This run uses the ASAP7 PDK with modified .lib files. The gates' delay, capacitance and power values were changed, so the results differ from those of the original ASAP7. The other PDK files (.lef, .gds, wire RC) are unchanged.

$ cat src/rtl/hazard_ctrl_pkg.sv
// Shared pipeline-control definitions: FSM encoding and register-field constants.
package hazard_ctrl_pkg;

  localparam int unsigned REG_AW = 5;
  localparam logic [REG_AW-1:0] REG_ZERO = 5'd0;

  typedef enum logic {
    ST_RUN   = 1'b0,
    ST_MULTI = 1'b1
  } state_e;

endpackage

$ cat src/rtl/hazard_loaduse_cmp.sv
// Load-use comparator: flags an ID source register that matches a pending load
// destination sitting in the ID/EX register. Purely combinational.
module hazard_loaduse_cmp
  import hazard_ctrl_pkg::*;
(
  input  logic              ex_memread,
  input  logic [REG_AW-1:0] ex_rt,
  input  logic [REG_AW-1:0] id_rs,
  input  logic [REG_AW-1:0] id_rt,
  input  logic              id_uses_rt,
  output logic              loaduse
);

  // Register zero is hard-wired, so a load targeting it never creates a dependency.
  always_comb begin
    loaduse = ex_memread && (ex_rt != REG_ZERO) &&
              ((ex_rt == id_rs) || (id_uses_rt && (ex_rt == id_rt)));
  end

endmodule

$ cat src/rtl/hazard_ctrl.sv
// Pipeline hazard controller: produces PC / IF/ID / ID/EX write enables and
// flushes for load-use bubbles, EX redirects and multi-cycle EX holds, and
// counts stalled cycles in a saturating counter.
module hazard_ctrl
  import hazard_ctrl_pkg::*;
#(
  parameter int unsigned MULTI_CYCLES = 4,
  parameter int unsigned CNT_W        = 8,
  parameter int unsigned PERF_W       = 16
) (
  input  logic              clock,
  input  logic              reset,
  input  logic [REG_AW-1:0] id_rs,
  input  logic [REG_AW-1:0] id_rt,
  input  logic              id_uses_rt,
  input  logic              ex_memread,
  input  logic [REG_AW-1:0] ex_rt,
  input  logic              ex_redirect,
  input  logic              ex_multi,
  output logic              pc_write,
  output logic              if_id_write,
  output logic              if_id_reset,
  output logic              id_ex_write,
  output logic              id_ex_reset,
  output logic              busy,
  output logic [PERF_W-1:0] stall_cycles
);

  localparam logic [CNT_W-1:0] CNT_LOAD = CNT_W'((MULTI_CYCLES > 1) ? MULTI_CYCLES - 2 : 0);
  localparam bit               MULTI_EN = (MULTI_CYCLES > 1);

  state_e            state_q, state_d;
  logic [CNT_W-1:0]  cnt_q, cnt_d;
  logic [PERF_W-1:0] stall_q, stall_d;
  logic              loaduse;

  hazard_loaduse_cmp u_loaduse_cmp (
    .ex_memread (ex_memread),
    .ex_rt      (ex_rt),
    .id_rs      (id_rs),
    .id_rt      (id_rt),
    .id_uses_rt (id_uses_rt),
    .loaduse    (loaduse)
  );

  assign stall_cycles = stall_q;

  // Next-state, counter and control outputs; all controls act in the cycle the condition is seen.
  always_comb begin
    // NOTE: every output gets a default before any branch so no path leaves a latch behind.
    state_d     = state_q;
    cnt_d       = cnt_q;
    pc_write    = 1'b0;
    if_id_write = 1'b0;
    if_id_reset = 1'b0;
    id_ex_write = 1'b0;
    id_ex_reset = 1'b0;
    busy        = 1'b0;

    if (reset) begin
      if_id_reset = 1'b1;
      id_ex_reset = 1'b1;
      state_d     = ST_RUN;
      cnt_d       = '0;
    end else begin
      unique case (state_q)
        ST_RUN: begin
          if (ex_redirect) begin
            pc_write    = 1'b1;
            if_id_write = 1'b1;
            id_ex_write = 1'b1;
            if_id_reset = 1'b1;
            id_ex_reset = 1'b1;
          end else if (ex_multi && MULTI_EN) begin
            cnt_d   = CNT_LOAD;
            state_d = ST_MULTI;
          end else if (loaduse) begin
            id_ex_reset = 1'b1;
          end else begin
            pc_write    = 1'b1;
            if_id_write = 1'b1;
            id_ex_write = 1'b1;
          end
        end
        ST_MULTI: begin
          busy = 1'b1;
          if (cnt_q != '0) begin
            cnt_d = cnt_q - 1'b1;
          end else begin
            // Release cycle: the held op leaves EX; only load-use can still stall.
            state_d = ST_RUN;
            if (loaduse) begin
              id_ex_reset = 1'b1;
            end else begin
              pc_write    = 1'b1;
              if_id_write = 1'b1;
              id_ex_write = 1'b1;
            end
          end
        end
        default: state_d = ST_RUN;
      endcase
    end

    stall_d = stall_q;
    if (reset) begin
      stall_d = '0;
    end else if (!pc_write && (stall_q != {PERF_W{1'b1}})) begin
      stall_d = stall_q + 1'b1;
    end
  end

  // State, counter and perf-counter registers with synchronous reset.
  always_ff @(posedge clock) begin
    // NOTE: non-blocking assignments keep every flop sampling pre-edge values.
    if (reset) begin
      state_q <= ST_RUN;
      cnt_q   <= '0;
      stall_q <= '0;
    end else begin
      state_q <= state_d;
      cnt_q   <= cnt_d;
      stall_q <= stall_d;
    end
  end

endmodule

$ cat config.mk
export PLATFORM = asap7
export DESIGN_NAME = hazard_ctrl
export DESIGN_NICKNAME = d
export VERILOG_FILES = /design/src/rtl/hazard_ctrl_pkg.sv /design/src/rtl/hazard_loaduse_cmp.sv /design/src/rtl/hazard_ctrl.sv
export SDC_FILE = /design/constraint.sdc
export NUM_CORES = 1
export LEC_CHECK = 0
export ABC_CLOCK_PERIOD_IN_PS = 710
export BC_NLDM_LIB_FILES = /design/modified/asap7sc7p5t_AO_RVT_FF_nldm_211120.lib /design/modified/asap7sc7p5t_INVBUF_RVT_FF_nldm_220122.lib /design/modified/asap7sc7p5t_OA_RVT_FF_nldm_211120.lib /design/modified/asap7sc7p5t_SIMPLE_RVT_FF_nldm_211120.lib /design/modified/asap7sc7p5t_SEQ_RVT_FF_nldm_220123.lib
export BUFFER_PORTS_ARGS = -buffer_cell BUFx2_ASAP7_75t_R
export CAP_MARGIN = 25
export CORE_MARGIN = 1.5
export CORE_UTILIZATION = 58
export CORNER = BC
export DETAILED_ROUTE_END_ITERATION = 6
export GPL_ROUTABILITY_DRIVEN = 0
export PLACE_DENSITY = 0.85
export SLEW_MARGIN = 20
export SYNTH_ARGS = -nofsm -noshare
export SYNTH_HDL_FRONTEND = slang
export SYNTH_SLANG_ARGS = --single-unit
export TNS_END_PERCENT = 30
$ cat constraint.sdc
# times in ps, capacitances in fF
create_clock -name clock -period 710 [get_ports clock]
set_clock_uncertainty 15 [all_clocks]
set_input_delay 142 -clock clock [delete_from_list [all_inputs] [get_ports clock]]
set_output_delay 142 -clock clock [all_outputs]
set_load 2 [all_outputs]
$ cat asap7_excerpts/config.mk
# Excerpt of asap7/config.mk
# The design's config.mk overrides what is set with ?=.
export DONT_USE_CELLS          = *x1p*_ASAP7* *xp*_ASAP7*
export DONT_USE_CELLS          += SDF* ICG*
export IO_PLACER_H             ?= M4
export IO_PLACER_V             ?= M5
export PLACE_DENSITY ?= 0.60
export MIN_ROUTING_LAYER       ?= M2
export MIN_CLK_ROUTING_LAYER   ?= M4
export MAX_ROUTING_LAYER       ?= M7
$ cat asap7_excerpts/tech.lef
# Excerpt of asap7/lef/asap7_tech_1x_201209.lef
LAYER M2
  TYPE ROUTING ;
  DIRECTION HORIZONTAL ;
  WIDTH 0.018 ;
  PITCH 0.045 0.036 ;
END M2
LAYER M3
  TYPE ROUTING ;
  DIRECTION VERTICAL ;
  PITCH 0.036 ;
  WIDTH 0.018 ;
END M3
LAYER M4
  TYPE ROUTING ;
  DIRECTION HORIZONTAL ;
  PITCH 0.048 ;
  WIDTH 0.024 ;
END M4
LAYER M5
  TYPE ROUTING ;
  DIRECTION VERTICAL ;
  PITCH 0.048 ;
  WIDTH 0.024 ;
END M5
LAYER M6
  TYPE ROUTING ;
  DIRECTION HORIZONTAL ;
  PITCH 0.064 ;
  WIDTH 0.032 ;
END M6
LAYER M7
  TYPE ROUTING ;
  DIRECTION VERTICAL ;
  PITCH 0.064 ;
  WIDTH 0.032 ;
  TYPE ROUTING ;
  DIRECTION VERTICAL ;
END M7
# Excerpt of asap7/lef/asap7sc7p5t_28_R_1x_220121a.lef
SITE asap7sc7p5t
  CLASS CORE ;
  SIZE 0.054 BY 0.270 ;
END asap7sc7p5t
$ cat asap7_excerpts/setRC.tcl
# Excerpt of asap7/setRC.tcl
# Resistance in kohm and capacitance in fF, per um of wire. Final timing uses extracted values instead.
set_layer_rc -layer M2 -resistance 4.62311E-02 -capacitance 1.84542E-01
set_layer_rc -layer M3 -resistance 3.63251E-02 -capacitance 1.53955E-01
set_layer_rc -layer M4 -resistance 2.03083E-02 -capacitance 1.89434E-01
set_layer_rc -layer M5 -resistance 1.93005E-02 -capacitance 1.71593E-01
set_layer_rc -layer M6 -resistance 1.18619E-02 -capacitance 1.76146E-01
set_layer_rc -layer M7 -resistance 1.25311E-02 -capacitance 1.47030E-01
set_wire_rc -signal -resistance 3.23151E-02 -capacitance 1.73323E-01
set_wire_rc -clock -resistance 5.13971E-02 -capacitance 1.44549E-01
$ cat asap7_excerpts/modified/cells.lib
/* modified .lib (not the original values) */
/* Excerpt of the modified library that the flow read. It holds, for a selection of cell families,
   the type with the most instances after synthesis. It also covers part of the worst setup path
   after layout. Some of that path's arcs have their delay table, with only the index points near
   the path's slews and loads. Of an arc's conditions, only those that set its delay on the path are
   kept. Further tables are examples, with their first few index points only. Units and nominal
   conditions, the same in each file, are given once. Other cells, attributes and tables are
   omitted. */
/* /design/modified/asap7sc7p5t_AO_RVT_FF_nldm_211120.lib (modified) */
library (asap7sc7p5t_AO_RVT_FF_nldm_211120) {
  delay_model : table_lookup;
  capacitive_load_unit (1,ff);
  leakage_power_unit : "1pW";
  time_unit : "1ps";
  voltage_unit : "1V";
  nom_voltage : 0.77;
  lu_table_template (delay_template_7x7_x1) {
    variable_1 : input_net_transition;
    variable_2 : total_output_net_capacitance;
  }
  power_lut_template (power_template_7x7_x1) {
    variable_1 : input_transition_time;
    variable_2 : total_output_net_capacitance;
  }
  cell (AO21x1_ASAP7_75t_R) {
    area : 0.08748;
    leakage_power () {
      value : 107.44;
    }
    pin (Y) {
      direction : output;
      function : "(A1 * A2) + (B)";
      max_capacitance : 46.08;
      timing () {
        related_pin : "B";
        timing_sense : positive_unate;
        timing_type : combinational;
        when : "(!A1 * A2)";
        cell_rise (delay_template_7x7_x1) {
          index_1 ("5, 10, 20");
          index_2 ("1.44, 2.88, 5.76");
          values ( \
            "24.8306, 32.6272, 47.8014", \
            "27.7374, 35.5585, 50.7349", \
            "32.046, 39.9451, 55.1676" \
          );
        }
      }
      internal_power () {
        related_pin : "B";
        when : "(!A1 * !A2)";
        rise_power (power_template_7x7_x1) {
          index_1 ("5, 10");
          index_2 ("0.72, 1.44, 2.88");
          values ( \
            "0.109615, 0.114772, 0.119244", \
            "0.104352, 0.108596, 0.113224" \
          );
        }
      }
    }
    pin (A1) {
      direction : input;
      capacitance : 0.403005;
    }
    pin (A2) {
      direction : input;
      capacitance : 0.412212;
    }
    pin (B) {
      direction : input;
      capacitance : 0.412401;
    }
  }
  cell (AOI21x1_ASAP7_75t_R) {
    area : 0.11664;
    pin (Y) {
      direction : output;
      function : "(!A1 * !B) + (!A2 * !B)";
      max_capacitance : 23.04;
      timing () {
        related_pin : "A1";
        timing_sense : negative_unate;
        timing_type : combinational;
        cell_fall (delay_template_7x7_x1) {
          index_1 ("20, 40");
          index_2 ("2.88, 5.76, 11.52");
          values ( \
            "30.13, 41.8252, 64.6356", \
            "38.4368, 53.2954, 77.0848" \
          );
        }
      }
    }
    pin (A1) {
      direction : input;
      capacitance : 0.805863;
    }
    pin (A2) {
      direction : input;
      capacitance : 0.70835;
    }
    pin (B) {
      direction : input;
      capacitance : 0.807053;
    }
  }
}
/* /design/modified/asap7sc7p5t_INVBUF_RVT_FF_nldm_220122.lib (modified) */
library (asap7sc7p5t_INVBUF_RVT_FF_nldm_211120) {
  lu_table_template (delay_template_7x7_x1) {
    variable_1 : input_net_transition;
    variable_2 : total_output_net_capacitance;
  }
  cell (BUFx2_ASAP7_75t_R) {
    area : 0.0729;
    leakage_power () {
      value : 86.1088;
    }
    pin (Y) {
      direction : output;
      function : "A";
      max_capacitance : 92.16;
      timing () {
        related_pin : "A";
        timing_sense : positive_unate;
        timing_type : combinational;
        cell_fall (delay_template_7x7_x1) {
          index_1 ("5, 10, 20, 40, 80");
          index_2 ("1.44, 2.88, 5.76");
          values ( \
            "14.8686, 17.3221, 21.5573", \
            "16.6866, 19.1421, 23.3447", \
            "20.156, 22.6211, 26.8268", \
            "25.4335, 28.0423, 32.3914", \
            "32.7829, 35.5954, 40.0642" \
          );
        }
      }
    }
    pin (A) {
      direction : input;
      capacitance : 0.450093;
    }
  }
  cell (INVx1_ASAP7_75t_R) {
    area : 0.04374;
    leakage_power () {
      value : 38.8133;
    }
    pin (Y) {
      direction : output;
      function : "!A";
      max_capacitance : 46.08;
      timing () {
        related_pin : "A";
        timing_sense : negative_unate;
        timing_type : combinational;
        cell_rise (delay_template_7x7_x1) {
          index_1 ("5, 10");
          index_2 ("0.72, 1.44");
          values ( \
            "7.77357, 10.7294", \
            "9.98574, 13.2463" \
          );
        }
      }
    }
    pin (A) {
      direction : input;
      capacitance : 0.608507;
    }
  }
}
/* /design/modified/asap7sc7p5t_OA_RVT_FF_nldm_211120.lib (modified) */
library (asap7sc7p5t_OA_RVT_FF_nldm_211120) {
  lu_table_template (delay_template_7x7_x1) {
    variable_1 : input_net_transition;
    variable_2 : total_output_net_capacitance;
  }
  cell (OA21x2_ASAP7_75t_R) {
    area : 0.10206;
    leakage_power () {
      value : 104.186;
    }
    pin (Y) {
      direction : output;
      function : "(A1 * B) + (A2 * B)";
      max_capacitance : 92.16;
      timing () {
        related_pin : "A1";
        timing_sense : positive_unate;
        timing_type : combinational;
        cell_rise (delay_template_7x7_x1) {
          index_1 ("5, 10, 20");
          index_2 ("1.44, 2.88");
          values ( \
            "22.0921, 25.6666", \
            "24.1564, 27.7318", \
            "28.1142, 31.6527" \
          );
        }
      }
    }
    pin (A1) {
      direction : input;
      capacitance : 0.537971;
    }
    pin (A2) {
      direction : input;
      capacitance : 0.564186;
    }
    pin (B) {
      direction : input;
      capacitance : 0.553599;
    }
  }
}
/* /design/modified/asap7sc7p5t_SIMPLE_RVT_FF_nldm_211120.lib (modified) */
library (asap7sc7p5t_SIMPLE_RVT_FF_nldm_250407) {
  lu_table_template (delay_template_7x7) {
    variable_1 : input_net_transition;
    variable_2 : total_output_net_capacitance;
  }
  power_lut_template (power_template_7x7) {
    variable_1 : input_transition_time;
    variable_2 : total_output_net_capacitance;
  }
  cell (AND3x1_ASAP7_75t_R) {
    area : 0.08748;
    cell_leakage_power : 52.8755;
    leakage_power () {
      value : 52.8755;
    }
    pin (Y) {
      direction : output;
      function : "(A * B * C)";
      max_capacitance : 46.08;
    }
    pin (A) {
      direction : input;
      capacitance : 0.437726;
    }
    pin (B) {
      direction : input;
      capacitance : 0.410339;
    }
    pin (C) {
      direction : input;
      capacitance : 0.432429;
    }
  }
  cell (AND5x1_ASAP7_75t_R) {
    area : 0.11664;
    pin (Y) {
      direction : output;
      function : "(A * B * C * D * E)";
      max_capacitance : 368.64;
      timing () {
        related_pin : "E";
        timing_sense : positive_unate;
        timing_type : combinational;
        cell_rise (delay_template_7x7) {
          index_1 ("5, 10");
          index_2 ("5.76, 11.52");
          values ( \
            "61.4261, 84.0227", \
            "62.334, 84.9285" \
          );
        }
      }
    }
    pin (A) {
      direction : input;
      capacitance : 0.379073;
    }
    pin (B) {
      direction : input;
      capacitance : 0.349096;
    }
    pin (C) {
      direction : input;
      capacitance : 0.348149;
    }
    pin (D) {
      direction : input;
      capacitance : 0.347934;
    }
    pin (E) {
      direction : input;
      capacitance : 0.375471;
    }
  }
  cell (NAND2x1_ASAP7_75t_R) {
    area : 0.08748;
    cell_leakage_power : 82.5158;
    leakage_power () {
      value : 82.5158;
    }
    pin (Y) {
      direction : output;
      function : "(!A) + (!B)";
      max_capacitance : 46.08;
      timing () {
        related_pin : "A";
        timing_sense : negative_unate;
        timing_type : combinational;
        cell_rise (delay_template_7x7) {
          index_1 ("5, 10, 20");
          index_2 ("0.72, 1.44, 2.88");
          values ( \
            "9.92632, 12.4892, 17.4711", \
            "12.0243, 14.6025, 19.6183", \
            "15.7367, 18.8044, 24.0179" \
          );
        }
      }
    }
    pin (A) {
      direction : input;
      capacitance : 0.830815;
    }
    pin (B) {
      direction : input;
      capacitance : 0.832023;
    }
  }
  cell (NOR2x1_ASAP7_75t_R) {
    area : 0.08748;
    cell_leakage_power : 61.9284;
    leakage_power () {
      value : 61.9284;
    }
    pin (Y) {
      direction : output;
      function : "(!A * !B)";
      max_capacitance : 46.08;
      timing () {
        related_pin : "A";
        timing_sense : negative_unate;
        timing_type : combinational;
        cell_rise (delay_template_7x7) {
          index_1 ("5, 10, 20");
          index_2 ("0.72, 1.44, 2.88");
          values ( \
            "9.40427, 12.0226, 17.1436", \
            "11.0935, 13.7954, 18.942", \
            "13.2697, 16.4911, 22.2099" \
          );
        }
      }
    }
    pin (A) {
      direction : input;
      capacitance : 0.827974;
    }
    pin (B) {
      direction : input;
      capacitance : 0.839184;
    }
  }
  cell (OR3x1_ASAP7_75t_R) {
    area : 0.08748;
    cell_leakage_power : 103.386;
    leakage_power () {
      value : 103.386;
    }
    pin (Y) {
      direction : output;
      function : "(A) + (B) + (C)";
      max_capacitance : 46.08;
      timing () {
        related_pin : "A";
        timing_sense : positive_unate;
        timing_type : combinational;
        cell_rise (delay_template_7x7) {
          index_1 ("5, 10, 20");
          index_2 ("0.72, 1.44");
          values ( \
            "13.081, 15.8066", \
            "14.9238, 17.6528", \
            "17.4408, 20.2091" \
          );
        }
      }
    }
    pin (A) {
      direction : input;
      capacitance : 0.490271;
    }
    pin (B) {
      direction : input;
      capacitance : 0.45989;
    }
    pin (C) {
      direction : input;
      capacitance : 0.484701;
    }
  }
  cell (XNOR2x2_ASAP7_75t_R) {
    area : 0.16038;
    cell_leakage_power : 194.5;
    leakage_power () {
      value : 194.5;
    }
    pin (Y) {
      direction : output;
      function : "(A * B) + (!A * !B)";
      max_capacitance : 92.16;
      timing () {
        related_pin : "A";
        timing_sense : non_unate;
        timing_type : combinational;
        cell_rise (delay_template_7x7) {
          index_1 ("5, 10");
          index_2 ("1.44, 2.88");
          values ( \
            "27.5779, 30.5936", \
            "29.1146, 32.1375" \
          );
        }
      }
      internal_power () {
        related_pin : "B";
        rise_power (power_template_7x7) {
          index_1 ("5, 10");
          index_2 ("1.44, 2.88");
          values ( \
            "1.53751, 1.56178", \
            "1.52282, 1.54564" \
          );
        }
      }
    }
    pin (A) {
      direction : input;
      capacitance : 0.725101;
    }
    pin (B) {
      direction : input;
      capacitance : 0.679608;
    }
  }
}
/* /design/modified/asap7sc7p5t_SEQ_RVT_FF_nldm_220123.lib (modified) */
library (asap7sc7p5t_SEQ_RVT_FF_nldm_220123) {
  lu_table_template (delay_template_7x7) {
    variable_1 : input_net_transition;
    variable_2 : total_output_net_capacitance;
  }
  power_lut_template (passive_power_template_7x1) {
    variable_1 : input_transition_time;
  }
  cell (DFFHQNx1_ASAP7_75t_R) {
    area : 0.2916;
    leakage_power () {
      value : 97.9537;
    }
    pin (QN) {
      direction : output;
      function : "IQN";
      max_capacitance : 46.08;
      timing () {
        related_pin : "CLK";
        timing_sense : non_unate;
        timing_type : rising_edge;
        cell_rise (delay_template_7x7) {
          index_1 ("5, 10, 20");
          index_2 ("0.72, 1.44, 2.88");
          values ( \
            "39.8308, 43.7617, 50.1888", \
            "41.6868, 45.5708, 52.0052", \
            "44.7122, 48.6455, 55.0714" \
          );
        }
      }
    }
    pin (CLK) {
      direction : input;
      capacitance : 0.448929;
      internal_power () {
        when : "(!D * !QN)";
        fall_power (passive_power_template_7x1) {
          index_1 ("5, 10, 20");
          values ( \
            "0.686142, 0.680603, 0.675674" \
          );
        }
      }
    }
    pin (D) {
      direction : input;
      capacitance : 0.534361;
    }
    ff (IQN,IQNN) {
      clocked_on : "CLK";
      next_state : "!D";
    }
  }
}
(results with the modified .lib)
Yosys cells after proc, flatten, opt, wreduce, memory -nomap -nowiden:

Cells that the tools add are included.

* bits of input ports: 21
* output and inout bits: 22
* flip-flop bits (word level): 25
* word-level logic and storage cells: 46

* bitwise logic cells: 1
* add/subtract/negate cells: 2
* reduce and logical (&&, ||, !) cells: 9
* mux-type cells: 25
* equal/unequal tests: 6

Operator list (number)
* 8-bit two-way mux: 3
* 1-bit two-way mux: 18
* 16-bit by 1-bit adder with 16-bit output, second input constant: 1
* 16-bit != test, second input constant: 1
* 8-bit one-hot mux with 2 select lines: 1
* 5-bit == test: 2
* 8-bit nonzero test: 1
* 8-bit by 1-bit subtractor with 8-bit output, second input constant: 1
* 1-bit one-hot mux with 2 select lines: 3
* 5-bit nonzero test: 1
* 1-bit logical AND: 4
* 2-bit != test, second input constant: 2
* 3-bit AND reduction: 1
* 2-bit by 1-bit != test with 1-bit output, second input constant: 1
* 1-bit logical NOT: 1
* 1-bit logical OR: 1
* 1-bit NOT: 1

Depth between registers and ports, before layout:

* depth in word-level cells: 11
* gate-level depth with buffers: 9
* mapped depth without buffers: 6

By module:

From an unflattened synthesis, not the netlist that was laid out.

* cells, all modules: 195
* area total of the unflattened synthesis: 24.072 µm²

Modules (own cells, without submodules)
* hazard_ctrl: instances 1, sequential area each 7.290 µm², cells an instance 179, area an instance 21.724 µm²
* hazard_loaduse_cmp: instances 1, sequential area each 0.000 µm², cells an instance 16, area an instance 2.347 µm²

Worst setup path before layout:

Ideal clock, no wire load.

* kind: input to output
* from: input port ex_rt[4]
* to: output port if_id_write
* required time: 553.0 ps
* setup slack: 229.1 ps
* cell stages on the path: 5
* buffers on the path: 1
* arrival time: 323.9 ps
* path through: XNOR2x2 AND5x1 AO21x1 AOI21x1 BUFx2

* word-level cells in the longest chain between the ends: 9
* elaborated cells between the ends (all ways): 13
* classes of those cells: eq/ne (2); mux (6); reduce/logical (5)

RTL lines
* start: declaration: RTL line hazard_ctrl.sv:17 `input logic [REG_AW-1:0] ex_rt,`
* 5-bit == test: RTL line hazard_loaduse_cmp.sv:17 `((ex_rt == id_rs) || (id_uses_rt && (ex_rt == id_rt)));`
* 1-bit logical AND: RTL line hazard_loaduse_cmp.sv:17
* 1-bit logical OR: RTL line hazard_loaduse_cmp.sv:17
* 1-bit logical AND (*): RTL line hazard_loaduse_cmp.sv:16 `loaduse = ex_memread && (ex_rt != REG_ZERO) &&`
* 1-bit two-way mux (*)
* 1-bit two-way mux (2 in a row)
* 1-bit one-hot mux with 2 select lines (*)
* 1-bit two-way mux (*)
* end: declaration: RTL line hazard_ctrl.sv:21 `output logic if_id_write,`

Every way passes the cells marked *; elsewhere a longest branch is shown, timed or not.

Final worst setup path:

* from: input port ex_rt[4]
* to: output port id_ex_write

* word-level cells in the longest chain between the ends: 9
* elaborated cells between the ends (all ways): 13
* classes of those cells: eq/ne (2); mux (6); reduce/logical (5)

RTL lines
* 5-bit == test: RTL line hazard_loaduse_cmp.sv:17
* 1-bit logical AND: RTL line hazard_loaduse_cmp.sv:17
* 1-bit logical OR: RTL line hazard_loaduse_cmp.sv:17
* 1-bit logical AND (*): RTL line hazard_loaduse_cmp.sv:16
* 1-bit two-way mux (*): RTL line hazard_ctrl.sv:77, hazard_ctrl.sv:92
* 1-bit two-way mux: RTL line hazard_ctrl.sv:74 `end else if (ex_multi && MULTI_EN) begin`
* 1-bit two-way mux: RTL line hazard_ctrl.sv:68 `if (ex_redirect) begin`
* 1-bit one-hot mux with 2 select lines (*): RTL line hazard_ctrl.sv:66 `unique case (state_q)`
* 1-bit two-way mux (*): RTL line hazard_ctrl.sv:60 `if (reset) begin`
* end: declaration: RTL line hazard_ctrl.sv:23 `output logic id_ex_write,`

Marks and branches as above.

The excerpt's cells in the synthesized netlist:

Cells by type
* INVx1: number 29, total area 1.268 µm²
* DFFHQNx1: number 25, total area 7.290 µm²
* AO21x1: number 15, total area 1.312 µm²
* AND3x1: number 14, total area 1.225 µm²
* BUFx2: number 14, total area 1.021 µm²
* XNOR2x2: number 11, total area 1.764 µm²
* OA21x2: number 8, total area 0.816 µm²
* NOR2x1: number 8, total area 0.700 µm²
* OR3x1: number 8, total area 0.700 µm²
* NAND2x1: number 5, total area 0.437 µm²
* AND5x1: number 2, total area 0.233 µm²
* AOI21x1: number 1, total area 0.117 µm²
* types not in the excerpt (19): number 61, total area 7.523 µm²
* total: number 201, total area 24.407 µm²

Cell delays on the worst setup path of the routed design:

Extracted parasitics: loads include the wires, and delays are computed at the effective capacitance, not at the whole load.

* kind: input to output
* arrival at the input port: 142.0 ps

Arc by arc
* BUFx2: timing arc A->Y, edge in and out fall->fall, input wire delay 0.0 ps, slew at the input 0.2 ps, fanout 3, load 2.19 fF, arc delay 14.3 ps, arrival at the output 156.3 ps
* XNOR2x2: timing arc A->Y, edge in and out fall->rise, input wire delay 0.2 ps, slew at the input 9.9 ps, fanout 1, load 0.44 fF, arc delay 27.0 ps, arrival at the output 183.5 ps
* AND5x1: timing arc E->Y, edge in and out rise->rise, input wire delay 0.0 ps, slew at the input 7.9 ps, fanout 1, load 0.48 fF, arc delay 41.2 ps, arrival at the output 224.8 ps
* AO21x1: timing arc B->Y, edge in and out rise->rise, input wire delay 0.0 ps, slew at the input 15.4 ps, fanout 4, load 2.71 fF, arc delay 36.9 ps, arrival at the output 261.7 ps
* AOI21x1: timing arc A1->Y, edge in and out rise->fall, input wire delay 0.2 ps, slew at the input 38.7 ps, fanout 7, load 4.67 fF, arc delay 46.8 ps, arrival at the output 308.7 ps
* BUFx2: timing arc A->Y, edge in and out fall->fall, input wire delay 0.4 ps, slew at the input 63.7 ps, fanout 1, load 2.19 fF, arc delay 31.1 ps, arrival at the output 340.2 ps

* arrival time: 340.5 ps
* required time: 553.0 ps
* setup slack: 212.5 ps

(results with the modified .lib)
==> results_dict.tcl <==
set metrics [dict create \
    syn_area_sq_um 24.4 \
    n_antenna_cell 0 \
    p_clk_frac 0.219 \
    crit_slowest_cell "AOI21x1" \
    p_sw_w 0.0000314 \
    die_h_um 9.49 \
    io_pins 43 \
    areaGrowthSynthToFinish_pct 10.9 \
    synth.most_common_cell "INVx1" \
    dp_hpwl_um 351 \
    synth_nets 222 \
    final_net_count 244 \
    critPathKind "in2out" \
    cts_max_path_buffers 2 \
    postRouteAntennaNets 0 \
    synth_cell_type_count 31 \
    status "finished clean" \
    grt_usage 0.0626 \
    cts_setup_buffers 0 \
    ys.warnings.count 1 \
    grt_pass1_vias 1706 \
    core_sq_um 39.9 \
    die_area_sq_um 90.0 \
    yosysTopAreaCell "DFFHQNx1" \
    power_density_nw_per_um2 4280 \
    critPathBufInv 2 \
    avgViaCountPerCell 6.60 \
    slew_viol_final 0 \
    fmax_mhz 2010 \
    grt_pass1_wl_um 739 \
    synthTopCellsByArea "DFFHQNx1, XNOR2x2, AO21x1" \
    hold_buffers 0 \
    ys_seq_area_frac 0.299 \
    critical_path_required_ps 553 \
    seq_power_share 0.479 \
    p_leak_nw 16.8 \
    htree_levels 1 \
    critPathMostFrequentCell "BUFx2" \
    hold_path_class "reg2reg" \
    crit_fanout 7 \
    avgSynthCellArea_sq_um 0.121 \
    combPwrFrac 0.302 \
    peakVddDrop_mv 1.57 \
    grt_overflow 0 \
    relSlewSlack 0.658 \
    slowest_delay_ps 47 \
    fin_crit_sh 0.701 \
    grtUsagem2 0.124 \
    maxCapViolCount 0 \
    final-hold-violation-count 0 \
    clock_sinks 25 \
    vias 1770 \
    m3_usage 0.122 \
    worst_pin_slew_ps 110 \
    fin_crit_ps 498 \
    finalSetupViolCount 0 \
    clk_latency_ps 39 \
    setup.worst_path.end_class "output pin" \
    wire_per_inst_um 1.67 \
    arrival_ps 341 \
    drive_above_1_share 0.423 \
    p_int_w 0.0000845 \
    wl_um 447 \
    whs_ps 38.2 \
    cts_tree "built" \
    grtUsagem4 0.0388 \
    clock-root-buffer "BUFx2" \
    path_clk_slew_ps 30 \
    die_x_um 9.49 \
    start_util 0.612 \
    drc 0 \
    grt_max_degree 21 \
    cts_made_buffers 3 \
    dr.pass1.iters 4 \
    ctsResizeCount 0 \
    crit_family "compound AO/OA/AOI/OAI gates" \
    busiest_layer "M2" \
    syn_inst 201 \
    worstSetupStartpointType "primary input" \
    synthFlopType "DFFHQNx1" \
    synth_seq_cells 25 \
    async_flop_share 0 \
    rsz0062_at_grt "no" \
    sw_frac_of_total 0.271 \
    setup_tns_ps 0 \
    drt_iter0_markers 41 \
    rows 23 \
    io_buffers 42 \
    yosys.area.top_type_share 0.299 \
    synth_commonest_cells "INVx1, DFFHQNx1, AO21x1, AND3x1, BUFx2" \
    path_cells "BUFx2 > XNOR2x2 > AND5x1 > AO21x1 > AOI21x1 > BUFx2" \
]
==> final timing paths <==
kind / start / endpoint / slack, ps / depth (start not counted)
worst max-delay path: ex_rt[4] / id_ex_write / 212 / 6
worst min-delay path: cnt_q[7] / cnt_q[7] / 38 / 2
worst max register to register: stall_cycles[3] / stall_cycles[2] / 325 / 6
worst min register to register: cnt_q[7] / cnt_q[7] / 38 / 2
==> worst min-delay path: stages (launching register included) <==
cell and delay (ps):
DFFHQNx1 46, OR3x1 16, INVx1 8
==> cell families after synthesis <==
logic type	share of synthesized area
simple gates	0.246
buf+inv	0.136
compound gates	0.248
flops	0.299
xor+xnor	0.0723
==> registers in the layout (all words and copies together) (netlist names) <==
register and flops:
state_q 1, cnt_q 8, stall_cycles 16
==> power groups by stage <==
stage | clock (W) | sequential (W) | combinational (W)
2_1_floorplan | 0 | 0.0000567 | 0.0000307
3_3_place_gp | 0 | 0.0000574 | 0.0000348
3_5_place_dp | 0 | 0.0000574 | 0.0000350
4_1_cts | 0.0000256 | 0.0000555 | 0.0000352
5_1_grt | 0.0000270 | 0.0000557 | 0.0000367
6_report | 0.0000254 | 0.0000555 | 0.0000350
==> per-stage QoR <==
step	worst slack (ps)	util	cells	power, W	instance area, sq um
6_report	212	0.678	268	0.000116	27.1
5_1_grt	201	0.678	268	0.000119	27.1
4_1_cts	211	0.678	268	0.000116	27.1
3_5_place_dp	211	0.671	264	0.0000924	26.8
3_3_place_gp	215	0.671	264	0.0000922	26.8
2_1_floorplan	229	-	201	0.0000874	24.4
==> routing by layer <==
layer	wire, um	vias to the layer above
M1	-	723
M2	167	919
M3	207	108
M4	56	20
M5	16	0
M6	0	0
M7	0	-
==> layout make-up <==
cell class | count | area (sq um)
clock buffer | 4 | 0.292
sequential | 25 | 7.29
timing repair buffer | 42 | 3.06
tap | 46 | 1.34
inverter | 29 | 1.27
multi-input combinational | 122 | 13.8
fill | 235 | 12.8
==> placed cells by master, fill, tap and decap left out, drive strengths merged, types with 4 or more instances in the layout <==
master  count
AO21       15
OR5         5
NAND2       5
XNOR2      11
INV        29
NOR2        8
AND4        4
OA211       5
BUF        46
OA21        8
AND3       14
OAI21       4
AO31        5
OR4         5
AND2        8
DFFHQN     25
OR3        10
(Power assumes the default switching activity.)
